## config.mk

```make
export PLATFORM = asap7
export DESIGN_NAME = gpr_writeback_queue
export DESIGN_NICKNAME = d
export VERILOG_FILES = /design/src/rtl/gpr_wb_pkg.sv /design/src/rtl/wb_fifo.sv /design/src/rtl/gpr_writeback_queue.sv
export SDC_FILE = /design/constraint.sdc
export NUM_CORES = 1
export LEC_CHECK = 0
export ABC_AREA = 1
export BUFFER_PORTS_ARGS = -buffer_cell BUFx4_ASAP7_75t_R
export CORE_AREA = 1 1 22.7 22.9
export CORNER = TC
export CTS_BUF_LIST = BUFx4_ASAP7_75t_R
export DETAILED_ROUTE_END_ITERATION = 8
export DIE_AREA = 0 0 23.7 23.9
export GPL_TIMING_DRIVEN = 1
export SYNTH_ARGS = -nofsm -noshare
export SYNTH_HDL_FRONTEND = slang
export SYNTH_SLANG_ARGS = --single-unit
```

## constraint.sdc

```tcl
# times in ps, capacitances in fF
create_clock -name clk -period 940 [get_ports clk]
set_clock_uncertainty 15 [all_clocks]
set_input_delay 47 -clock clk [delete_from_list [all_inputs] [get_ports clk]]
set_output_delay 47 -clock clk [all_outputs]
set_load 2 [all_outputs]
```

## src/rtl/gpr_wb_pkg.sv

```systemverilog
// Shared types for the GPR writeback queue: register-file geometry and the queued result entry.
package gpr_wb_pkg;

  localparam int REG_ADDR_W = 5;
  localparam int NUM_REGS   = 32;
  localparam int WB_DATA_W  = 32;

  typedef struct packed {
    logic [REG_ADDR_W-1:0] rd;
    logic [WB_DATA_W-1:0]  data;
  } wb_entry_t;

endpackage

```

## src/rtl/wb_fifo.sv

```systemverilog
// In-order storage for pending writeback entries; exposes the queue contents oldest-first
// together with a valid mask so the top can build the pending scoreboard and forwarding.
module wb_fifo
  import gpr_wb_pkg::*;
#(
  parameter int DEPTH = 4
) (
  input  logic                   clk,
  input  logic                   rst,
  input  logic                   flush,
  input  logic                   push,
  input  logic                   pop,
  input  wb_entry_t              push_entry,
  output logic [$clog2(DEPTH):0] count,
  output logic                   full,
  output wb_entry_t [DEPTH-1:0]  ages,
  output logic [DEPTH-1:0]       age_valid
);

  localparam int PTR_W = $clog2(DEPTH);
  localparam int CNT_W = PTR_W + 1;

  wb_entry_t        mem_r [DEPTH];
  logic [PTR_W-1:0] rd_ptr_r;
  logic [PTR_W-1:0] wr_ptr_r;
  logic [CNT_W-1:0] count_r;

  // Pointer and occupancy registers; flush wins over any concurrent push or pop.
  always_ff @(posedge clk or posedge rst) begin
    if (rst) begin
      rd_ptr_r <= '0;
      wr_ptr_r <= '0;
      count_r  <= '0;
    end else if (flush) begin
      rd_ptr_r <= '0;
      wr_ptr_r <= '0;
      count_r  <= '0;
    end else begin
      if (push) begin
        wr_ptr_r <= wr_ptr_r + PTR_W'(1'b1);
      end
      if (pop) begin
        rd_ptr_r <= rd_ptr_r + PTR_W'(1'b1);
      end
      case ({push, pop})
        2'b10:   count_r <= count_r + CNT_W'(1'b1);
        2'b01:   count_r <= count_r - CNT_W'(1'b1);
        default: count_r <= count_r;
      endcase
    end
  end

  // Entry storage; contents are only meaningful under the occupancy mask, so no reset.
  always_ff @(posedge clk) begin
    if (push && !flush) begin
      mem_r[wr_ptr_r] <= push_entry;
    end
  end

  // Present entries in age order so position 0 is always the head.
  always_comb begin
    ages      = '0;
    age_valid = '0;
    for (int k = 0; k < DEPTH; k++) begin
      ages[k]      = mem_r[rd_ptr_r + PTR_W'(k)];
      age_valid[k] = (CNT_W'(k) < count_r);
    end
  end

  assign count = count_r;
  assign full  = (count_r == CNT_W'(DEPTH));

endmodule

```

## src/rtl/gpr_writeback_queue.sv

```systemverilog
// Writeback queue feeding the GPR write port, with a per-register pending scoreboard.
// Optional result forwarding lookups are enabled by defining GPR_WB_FWD_EN.
module gpr_writeback_queue
  import gpr_wb_pkg::*;
#(
  parameter int DEPTH  = 4,
  parameter int DATA_W = 32,
  parameter int ADDR_W = 5
) (
  input  logic                   clk,
  input  logic                   rst,
  input  logic                   in_valid,
  output logic                   in_ready,
  input  logic [ADDR_W-1:0]      in_rd,
  input  logic [DATA_W-1:0]      in_data,
  input  logic                   flush,
  output logic [ADDR_W-1:0]      ws,
  output logic                   we,
  output logic [DATA_W-1:0]      wData,
  output logic [NUM_REGS-1:0]    pend,
  output logic [$clog2(DEPTH):0] count
`ifdef GPR_WB_FWD_EN
  ,
  input  logic [ADDR_W-1:0]      fwd_rs1,
  input  logic [ADDR_W-1:0]      fwd_rs2,
  output logic                   fwd_hit1,
  output logic                   fwd_hit2,
  output logic [DATA_W-1:0]      fwd_dat1,
  output logic [DATA_W-1:0]      fwd_dat2
`endif
);

  logic                  full_s;
  logic                  push_s;
  logic                  pop_s;
  wb_entry_t             push_entry_s;
  wb_entry_t [DEPTH-1:0] ages_s;
  logic [DEPTH-1:0]      age_valid_s;
  logic [NUM_REGS-1:0]   pend_s;
  logic                  we_r;
  logic [ADDR_W-1:0]     ws_r;
  logic [DATA_W-1:0]     wdata_r;

  assign in_ready = !full_s && !rst;
  // Writes to r0 complete the handshake but are dropped here.
  assign push_s   = in_valid && in_ready && (in_rd != '0);
  assign pop_s    = (count != '0);

  assign push_entry_s.rd   = in_rd;
  assign push_entry_s.data = in_data;

  wb_fifo #(
    .DEPTH(DEPTH)
  ) u_fifo (
    .clk       (clk),
    .rst       (rst),
    .flush     (flush),
    .push      (push_s),
    .pop       (pop_s),
    .push_entry(push_entry_s),
    .count     (count),
    .full      (full_s),
    .ages      (ages_s),
    .age_valid (age_valid_s)
  );

  // GPR write port: one-cycle pulse carrying the entry popped at the previous edge.
  always_ff @(posedge clk or posedge rst) begin
    if (rst) begin
      we_r    <= 1'b0;
      ws_r    <= '0;
      wdata_r <= '0;
    end else if (flush) begin
      we_r    <= 1'b0;
    end else if (pop_s) begin
      we_r    <= 1'b1;
      ws_r    <= ages_s[0].rd;
      wdata_r <= ages_s[0].data;
    end else begin
      we_r    <= 1'b0;
    end
  end

  assign we    = we_r;
  assign ws    = ws_r;
  assign wData = wdata_r;

  // Pending scoreboard: any queued entry or the in-flight port write marks its register.
  always_comb begin
    pend_s = '0;
    for (int k = 0; k < DEPTH; k++) begin
      pend_s[ages_s[k].rd] = pend_s[ages_s[k].rd] | age_valid_s[k];
    end
    pend_s[ws_r] = pend_s[ws_r] | we_r;
    pend_s[0]    = 1'b0;
  end

  assign pend = pend_s;

`ifdef GPR_WB_FWD_EN
  // Youngest matching value wins: queue entries scanned oldest-first override the port.
  function automatic logic [DATA_W:0] fwd_lookup(
    input logic [ADDR_W-1:0]   rs,
    input wb_entry_t [DEPTH-1:0] ages,
    input logic [DEPTH-1:0]    vld,
    input logic                port_we,
    input logic [ADDR_W-1:0]   port_ws,
    input logic [DATA_W-1:0]   port_data
  );
    logic              hit;
    logic [DATA_W-1:0] dat;
    logic              match;
    hit = port_we && (port_ws == rs);
    dat = port_data;
    for (int k = 0; k < DEPTH; k++) begin
      match = vld[k] && (ages[k].rd == rs);
      hit   = hit | match;
      dat   = match ? ages[k].data : dat;
    end
    hit = hit && (rs != '0);
    return {hit, dat};
  endfunction

  logic [DATA_W:0] fwd1_s;
  logic [DATA_W:0] fwd2_s;

  assign fwd1_s   = fwd_lookup(fwd_rs1, ages_s, age_valid_s, we_r, ws_r, wdata_r);
  assign fwd2_s   = fwd_lookup(fwd_rs2, ages_s, age_valid_s, we_r, ws_r, wdata_r);
  assign fwd_hit1 = fwd1_s[DATA_W];
  assign fwd_dat1 = fwd1_s[DATA_W-1:0];
  assign fwd_hit2 = fwd2_s[DATA_W];
  assign fwd_dat2 = fwd2_s[DATA_W-1:0];
`endif

endmodule
```

### Word-level counts from Yosys, hierarchy flattened

Memory sizes are Yosys's and may differ from the RTL's.
Index checks and enable logic that the tools add are counted.
W data, S select, Z words.

* flip-flop bits (word level): 45
* RAM bits: 148
* ROM bits: 32
* input bits: 41
* output and inout bits: 74
* word-level logic and storage cells: 89
* memories: 2

Memories
* u_fifo.mem_r: depth 4, width 37, rd ports 4, clocked after Yosys merged registers in 0, wr ports 1, line wb_fifo.sv:23 `wb_entry_t mem_r [DEPTH];`
* (name not given): depth 32, width 1, rd ports 1, clocked after Yosys merged registers in 0, wr ports 0, line gpr_writeback_queue.sv:92 `pend_s[ages_s[k].rd] = pend_s[ages_s[k].rd] | age_valid_s[k];`

* $add $sub $neg: 6
* $lt $le $gt $ge: 14
* eq/ne operators: 3
* multiplexer cells: 33
* bitwise operators: 7
* reductions and logical operators: 18

Operators by type and width (count)
* $bwmux W32: 4
* $and A32 B32 Y32: 1
* $lt A5 B6 Y1 const B: 5
* $demux W1 S5: 5
* $ge A5 B1 Y1 const B: 5
* $bmux W1 S5: 4
* $mux W1: 14
* $logic_and A1 B1 Y1: 9
* $mux W2: 4
* $lt A1 B3 Y1 const A: 2
* $lt A2 B3 Y1 const A: 2
* $pmux W3 S2: 1
* $reduce_bool A3 Y1: 2
* $or A1 B1 Y1: 5
* $reduce_bool A5 Y1: 1
* $add A2 B1 Y2 const B: 2
* $add A2 B2 Y2 const B: 2
* $reduce_bool A2 Y1: 2
* $add A3 B1 Y3 const B: 1
* $eq A3 B3 Y1 const B: 1
* $logic_not A1 Y1: 3
* $mux W3: 1
* $sub A3 B1 Y3 const B: 1
* $eq A2 B1 Y1 const B: 1
* 3 further kinds: 3

### Depth between registers and ports, before layout

Gate-level depths: netlist of run 1.
An unclocked memory read counts as a cell.

* depth after elaboration: 22
* mapped depth: 39
* gate-level depth less buffers: 34

### Cells and area by module

A second synthesis of run 1 with hierarchy kept.

* cell total of the unflattened synthesis: 2296
* area total of the unflattened synthesis: 257.454 um2

Modules (own cells, without submodules)
* wb_fifo: instances 1, cells each 1267, area an instance 151.836 um2, sequential area each 45.810 um2
* gpr_writeback_queue: instances 1, cells each 1029, area an instance 105.618 um2, sequential area each 14.405 um2

### Worst setup path after synthesis of run 1

No wires, ideal clock.

* path type: register to output
* start: register u_fifo.rd_ptr_r[0]
* end: output port pend[10]
* data arrival time: 836.1 ps
* required time: 878.0 ps
* slack: 41.9 ps
* cell stages (with the launch flop): 39
* buffers on the path: 6
* cell sequence: DFFASRHQNx1 > INVx2 > BUFx3 > NOR2x1 > OAI21x1 > AOI21x1 > NAND2x2 > BUFx4f > OAI21x1 > NAND2x1 > OAI21x1 > NAND2x1 > NOR2x1 > AOI21x1 > BUFx3 > NAND2x1 > AOI21x1 > NOR2x1 > [3 not listed] > OAI21x1 > BUFx4f > AOI21x1 > NAND2x1 > NAND2x1 > OAI21x1 > NAND2x1 > NOR2x1 > AOI21x1 > BUFx4f > OAI21x1 > OAI22x1 > OAI21x1 > NAND2x1 > NOR2x1 > AOI21x1 > BUFx6f > AOI21x1

* cells in the longest elaborated chain, start to end: 22
* elaborated cells between the ends (all ways): 44
* classes of those cells: 3 x add/sub; 8 x order compare; 21 x mux; 6 x bitwise; 4 x reduce/logical; 2 x memory

RTL lines
* start, declared: line wb_fifo.sv:24 `logic [PTR_W-1:0] rd_ptr_r;`
* start signal, assigned: line wb_fifo.sv:43 `rd_ptr_r <= rd_ptr_r + PTR_W'(1'b1);`
* $mem_v2 Z4 W37 *
* $lt A5 B6 Y1 (not written as such) or $ge A5 B1 Y1 (tied branches): line gpr_writeback_queue.sv:92
* $logic_and A1 B1 Y1 (not written as such): line gpr_writeback_queue.sv:92
* $mux W1 (not written as such): line gpr_writeback_queue.sv:92
* $demux W1 S5: line gpr_writeback_queue.sv:92
* $and A32 B32 Y32 (no line)
* $bmux W1 S5: line gpr_writeback_queue.sv:92
* $mux W1 (not written as such): line gpr_writeback_queue.sv:92
* [6 not listed]
* $bmux W1 S5: line gpr_writeback_queue.sv:92
* $mux W1 (not written as such): line gpr_writeback_queue.sv:92
* $or A1 B1 Y1: line gpr_writeback_queue.sv:92
* $bwmux W32 *: line gpr_writeback_queue.sv:92
* $bmux W1 S5: line gpr_writeback_queue.sv:94 `pend_s[ws_r] = pend_s[ws_r] | we_r;`
* $mux W1 (not written as such): line gpr_writeback_queue.sv:94
* $or A1 B1 Y1: line gpr_writeback_queue.sv:94
* $bwmux W32 *: line gpr_writeback_queue.sv:94
* end, declared: line gpr_writeback_queue.sv:20 `output logic [NUM_REGS-1:0] pend,`

Mark *: on every way between the ends. The rest lies on a longest branch, timed or not. The select of a mux whose other input is x is not followed.

### Final worst setup path of run 1

* start: register u_fifo.rd_ptr_r[0]
* end: output port pend[31]

The elaborated chain is that of the path after synthesis.

==> out/qor.yml, run 1 <==
grt_pass1_wl_mm: 7.476
start_util_pct: 44.54
relSlewSlack_pct: 26.61
async_reset_ff_share_pct: 23.32
critical_path_class: "flip-flop to primary output"
synth.most_common_cell: "AO21x1"
yosys.area_share.simple_pct: 29.43
die_x_um: 23.70
m3WireLength_mm: 2.400
maxSlewViolCount: 0
drt-initial-drc-count: 340
setup_violations: 31
status: "complete, but fails checks"
hold_path_class: "primary input to flip-flop"
htree_num_levels: 4
end_kind: "primary output"
synth_top_area_share_pct: 20.71
r2r-end: "u_fifo.mem_r[2][1]$_DFFE_PP_"
synth_xor_area_share_pct: 0.2309
wl_mm: 4.762
clk_latency_ps: 80
worst_ep_required_time_ps: 878
max_stage_delay_ps: 79
r2r-start: "u_fifo.count[2]$_DFFE_PP0P_"
setup_slack_ps: -114.9
grt_pass1_vias: 14255
ys_seq_elements: 193
io_pins: 115
place_area_sq_um: 225.0
post_drt_wl_per_cell_um: 2.171
stdcell_area_sq_um: 234.5
crit_fanout: 32
vias: 15875
grt_max_degree: 75
synthTopCellsByArea: "DFFHQNx1, AO21x1, NAND2x1"
tns_ps: -3483
place_hpwl_mm: 3.428
grt_use_total_pct: 10.16
grt-ovfl-total: 0
worstHoldEndpoint: "u_fifo.count[2]$_DFFE_PP0P_"
post-synth-top-area-cell: "DFFHQNx1"
worst_setup_path_start_kind: "flip-flop"
fin_crit_ps: 1055
cp_slowest_cell: "DFFASRHQNx1"
yosys_warnings: 1
synth_top_flop_cell: "DFFHQNx1"
worst_slew_pin_slew_ps: 234.8
synth_cell_types: 29
die-area_sq_um: 566.4
r2r_slack_ps: 408
ys_top_cells_by_count: "AO21x1, NAND2x1, NOR2x1"
n_antenna_cell: 0
avgSynthCellArea_sq_um: 0.1156
n_fill_cell: 2547
rr_worst_depth: 8
worstHoldPathCells: 5
rsz0062_at_grt: "yes"
synth_compound_area_share_pct: 33.88
postRouteAntennaNets: 0
fmax_mhz: 947.9
synthAdderAreaFrac_pct: 0
drcViolationCount: 0
wl_m2_mm: 1.956
rows: 80
hp-start: "flush"
cts.clk_slew.worst_paths_ps: 31
fin_hold_ws_ps: 12.54
syn_inst: 1803
dr_wl_m4_um: 304
port_buffers: 113
core-area_sq_um: 467.7
die_h_um: 23.90
cts_inserted_buffers: 17
syn-cell-area_sq_um: 208.3
cp_data_arrival_time_ps: 993
finalHoldViolCount: 0
maxCapViolations: 0
dr.pass1.iters: 4
fin_crit_sh_pct: 112.2
gp_congestion: 0.5785
drive_gt1_share_pct: 28.87
violations: "setup timing"
critPathMostFrequentCell: "NAND2x1"
cts_buffer_depth: 2
nets: 2061
pre_cts_ws_ps: -10.09
cts_tree: "done"
synth_comb_area_leader: "compound AO/OA/AOI/OAI gates"
cts_root_buf: "BUFx4"
cts_sinks: 193
syn2layout_area_growth_pct: 12.55
ys_seq_area_share_pct: 28.90
drt-vias-per-instance: 7.239
==> layout by cell type, fill, tap and decap left out, types with 69 or more instances in the layout <==
cell / n
NOR2x1: 231
BUFx3: 69
OAI21x1: 137
NAND2x1: 240
AO21x1: 259
AND3x1: 69
AOI21x1: 123
BUFx2: 76
DFFHQNx1: 148
OA21x2: 113
AND2x2: 100
INVx1: 126
BUFx4: 131
==> final cells by class <==
cell class / count / area (sq um) / share of cell area (%)
Clock buffer: 18 / 1.837 / 0.7834
Clock inverter: 14 / 1.735 / 0.7399
Inverter: 134 / 6.007 / 2.562
Multi-Input combinational cell: 1355 / 132.4 / 56.48
Sequential cell: 193 / 60.22 / 25.68
Tap cell: 160 / 4.666 / 1.990
Tie cell: 46 / 2.012 / 0.8580
Timing Repair Buffer: 273 / 25.59 / 10.91
==> critical path: cells and delay by family (launching register included) <==
family,cells,cell delay [ps]
buffers and inverters,8,233
AND/OR/NAND/NOR,16,301
flip-flops,1,79
AO/OA/AOI/OAI,15,272
==> layer usage <==
| metal | GRT usage [%] | part of all wire [%] |
|---|---|---|
| M7 | 0 | 0 |
| M6 | 0 | 0 |
| M5 | 1.744 | 2.1 |
| M4 | 1.826 | 6.4 |
| M3 | 21.29 | 50 |
| M2 | 24.29 | 41 |
==> sequential cells by signal, indices dropped and copies added, names as in the netlist <==
| signal | flops |
|---|---|
| u_fifo.rd_ptr_r | 2 |
| we | 1 |
| u_fifo.mem_r | 148 |
| u_fifo.count | 3 |
| u_fifo.wr_ptr_r | 2 |
| ws | 5 |
| wData | 32 |
==> worst max-delay path by stage <==
stage | from | endpoint | slack, ps | cells past startpoint
floorplan | u_fifo.rd_ptr_r[0]$_DFFE_PP0P_ | pend[10] | 42 | 38
global placement | u_fifo.rd_ptr_r[1]$_DFFE_PP0P_ | pend[31] | -6 | 37
detailed placement | u_fifo.rd_ptr_r[1]$_DFFE_PP0P_ | pend[29] | -10 | 37
CTS | u_fifo.rd_ptr_r[0]$_DFFE_PP0P_ | pend[29] | -103 | 39
global route | u_fifo.rd_ptr_r[0]$_DFFE_PP0P_ | pend[29] | -159 | 39
finish | u_fifo.rd_ptr_r[0]$_DFFE_PP0P_ | pend[31] | -115 | 39
==> logic make-up after synthesis <==
kind of cell    after synthesis
compound gates              680
buf+inv                     253
simple gates                672
other cells                   2
flops                       193
xor+xnor                      3
==> stage by stage <==
stage | instances | utilization (%)
5_1_grt | 2193 | 50.14
4_1_cts | 2193 | 50.12
3_5_place_dp | 2083 | 48.11
6_report | 2193 | 50.14
2_1_floorplan | 1847 | -
3_3_place_gp | 2083 | 48.11
==> timing repair <==
action,4_1_cts,5_1_grt
gates resized for setup,6,1
hold buffers,76,0
endpoints found under the hold margin,149,0
setup buffers,1,0
setup endpoints to repair,31,31
cloned,1,0
Power of run 1 is left out: the tool's default activity adds up to more than one toggle a clock period on the data nets, which glitch-free logic cannot reach.
==> inputs of run 2 (changes only) <==
BUFFER_PORTS_ARGS = -buffer_cell BUFx2_ASAP7_75t_R   (was -buffer_cell BUFx4_ASAP7_75t_R)
CORE_AREA = 1 1 20.6 20.8   (was 1 1 22.7 22.9)
DIE_AREA = 0 0 21.6 21.8   (was 0 0 23.7 23.9)
PLACE_DENSITY = 0.75   (was unset)
==> run 2 against run 1 <==
The run still ends with setup timing unresolved. Setup slack better by 21 ps. Worst hold slack worse by 3.3 ps. Final cell count decreased by 0.32%. Critical path type unchanged. Die area shrank 17%. Wire length decreased by 4.6%. Clock-buffer cell count up 1. Non-clock buffer count increased by 6. Design area decreased by 1.7%.
==> out/qor.yml, run 2 (synthesis results as in run 1) <==
cts.clk_slew.worst_paths_ps: 30  # about the same
cts_tree: "done"
seqCellArea_sq_um: 60.22  # unchanged
drt-vias-per-instance: 7.371  # +1.8%
hp-start: "in_data[16]"
end_kind: "primary output"
critPathMostFrequentCell: "NAND2x1"
setup_violations: 31  # unchanged
status: "complete, but fails checks"
cts_sinks: 193  # unchanged
post_drt_wl_per_cell_um: 2.078  # -4.3%
drt-initial-drc-count: 284  # -16%
pre_cts_ws_ps: -13.69  # -3.593 ps
crit_fanout: 24  # -25%
critical_path_class: "flip-flop to primary output"
maxSlewViolCount: 0  # unchanged
die-area_sq_um: 470.9  # -17%
drive_gt1_share_pct: 29.07  # +0.20 points
dpl.cell_count: 2074  # -0.43%
final_util_pct: 59.84  # +9.7 points
htree_num_levels: 4  # unchanged
grt_use_total_pct: 11.68  # +1.5 points
grt_max_degree: 74  # -1.3%
io_pins: 115  # unchanged
wl_m2_mm: 1.623  # -17%
worst_setup_path_start_kind: "flip-flop"
grt_pass1_wl_mm: 7.266  # -2.8%
dr.pass1.iters: 6  # +2
port_buffers: 113  # unchanged
layout_commonest_cell: "AO21x1"
start_util_pct: 54.08  # +9.5 points
worst_ep_required_time_ps: 878  # about the same
cts_inserted_buffers: 17  # unchanged
r2r-start: "u_fifo.count[2]$_DFFE_PP0P_"
postRouteAntennaNets: 0  # unchanged
core-area_sq_um: 385.3  # -18%
maxCapViolations: 0  # unchanged
worst_slew_pin_slew_ps: 248.2  # +13.33 ps
place_hpwl_mm: 3.311  # -3.4%
finalNonFillerCells: 2186  # -0.32%
fin_crit_sh_pct: 110.0  # -2.2 points
grt_pass1_vias: 14939  # +4.8%
cts_buffer_depth: 2  # unchanged
fmax_mhz: 966.8  # +2.0%
largest_reg_flops: 148  # unchanged
die_x_um: 21.60  # -8.9%
critPathLaunch: "u_fifo.rd_ptr_r[0]$_DFFE_PP0P_"
nets: 2068  # +0.34%
vias: 16113  # +1.5%
syn2layout_area_growth_pct: 10.66
setup_slack_ps: -94.29  # +20.65 ps
cp_slowest_cell: "DFFASRHQNx1"
hold_path_class: "primary input to flip-flop"
fin_crit_ps: 1034  # -20.65 ps
finalHoldViolCount: 0  # unchanged
n_fill_cell: 2092  # -18%
multi_input_area_sq_um: 132.5  # about the same
cts_root_buf: "BUFx4"
violations: "setup timing"
drcViolationCount: 0  # unchanged
m3WireLength_mm: 2.441  # +1.7%
dr_wl_m4_um: 398  # +31%
mostFrequentLayoutCells: "AO21x1, NAND2x1, NOR2x1"
relSlewSlack_pct: 22.45  # -4.2 points
cp_data_arrival_time_ps: 972  # -21 ps
gp_congestion: 0.6005  # +3.8%
rows: 73  # -8.8%
grt-ovfl-total: 0  # unchanged
die_h_um: 21.80  # -8.8%
max_stage_delay_ps: 65  # -14 ps
clk_latency_ps: 79  # -2 ps
r2r_slack_ps: 427  # +19 ps
regMostFlops: "u_fifo.mem_r"
n_antenna_cell: 0  # unchanged
wl_mm: 4.542  # -4.6%
rsz0062_at_grt: "yes"
[run 2: through the flow]
stage	TNS, ps	hold slack, ps	instance area (sq um)
2_1_floorplan	0	40.20	210.3
3_3_place_gp	0	49.13	221.4
3_5_place_dp	-336.3	49.34	221.4
4_1_cts	-2409	5.205	230.6
5_1_grt	-3993	2.468	230.6
6_report	-2813	9.269	230.6
[run 2: what timing repair did]
| item | CTS | global route |
|---|---|---|
| setup buffers | 3 | 0 |
| endpoints found under the setup margin | 31 | 31 |
| gates cloned | 1 | 0 |
| hold endpoints to repair | 149 | 0 |
| hold buffers | 76 | 0 |
| resized for setup | 2 | 0 |
| pin swaps | 3 | 2 |
[run 2: critical path: cells and delay by family (launching register included)]
kind | cells | cell delay (ps)
AOI/OAI and AO/OA | 15 | 266
buffers and inverters | 8 | 226
DFF | 1 | 65
and+or+nand+nor | 16 | 308
[run 2: final timing paths]
check                                                      to  cells after the start
max in group asynchronous                wData[8]$_DFFE_PP0P_                      2
worst max-delay path                                  pend[9]                     39
worst min-delay path            u_fifo.mem_r[2][16]$_DFFE_PP_                      4
min in group asynchronous         u_fifo.count[1]$_DFFE_PP0P_                      2
worst min register to register  u_fifo.mem_r[3][28]$_DFFE_PP_                      2
worst max register to register           wData[1]$_DFFE_PP0P_                      7
[run 2: routing by layer]
layer | vias to the layer above | track usage, % | part of all wire (%)
M7 | - | 0.09483 | 0.088
M2 | 8736 | 26.43 | 36
M5 | 2 | 1.748 | 1.7
M6 | 2 | 0 | 0
M4 | 106 | 1.997 | 8.8
M1 | 6374 | - | -
M3 | 893 | 25.99 | 54
[run 2: area by class of cell]
type                    instances  area share, %
multi-input cells            1356          57.48
flip-flops and latches        193          26.12
repair buffers                279          9.770
inverters                     134          2.599
well taps                     146          1.846
tie cells                      46         0.8726
clock buffers                  19         0.8410
clock inverters                13         0.4743
Power of run 2 is left out for the same reason.
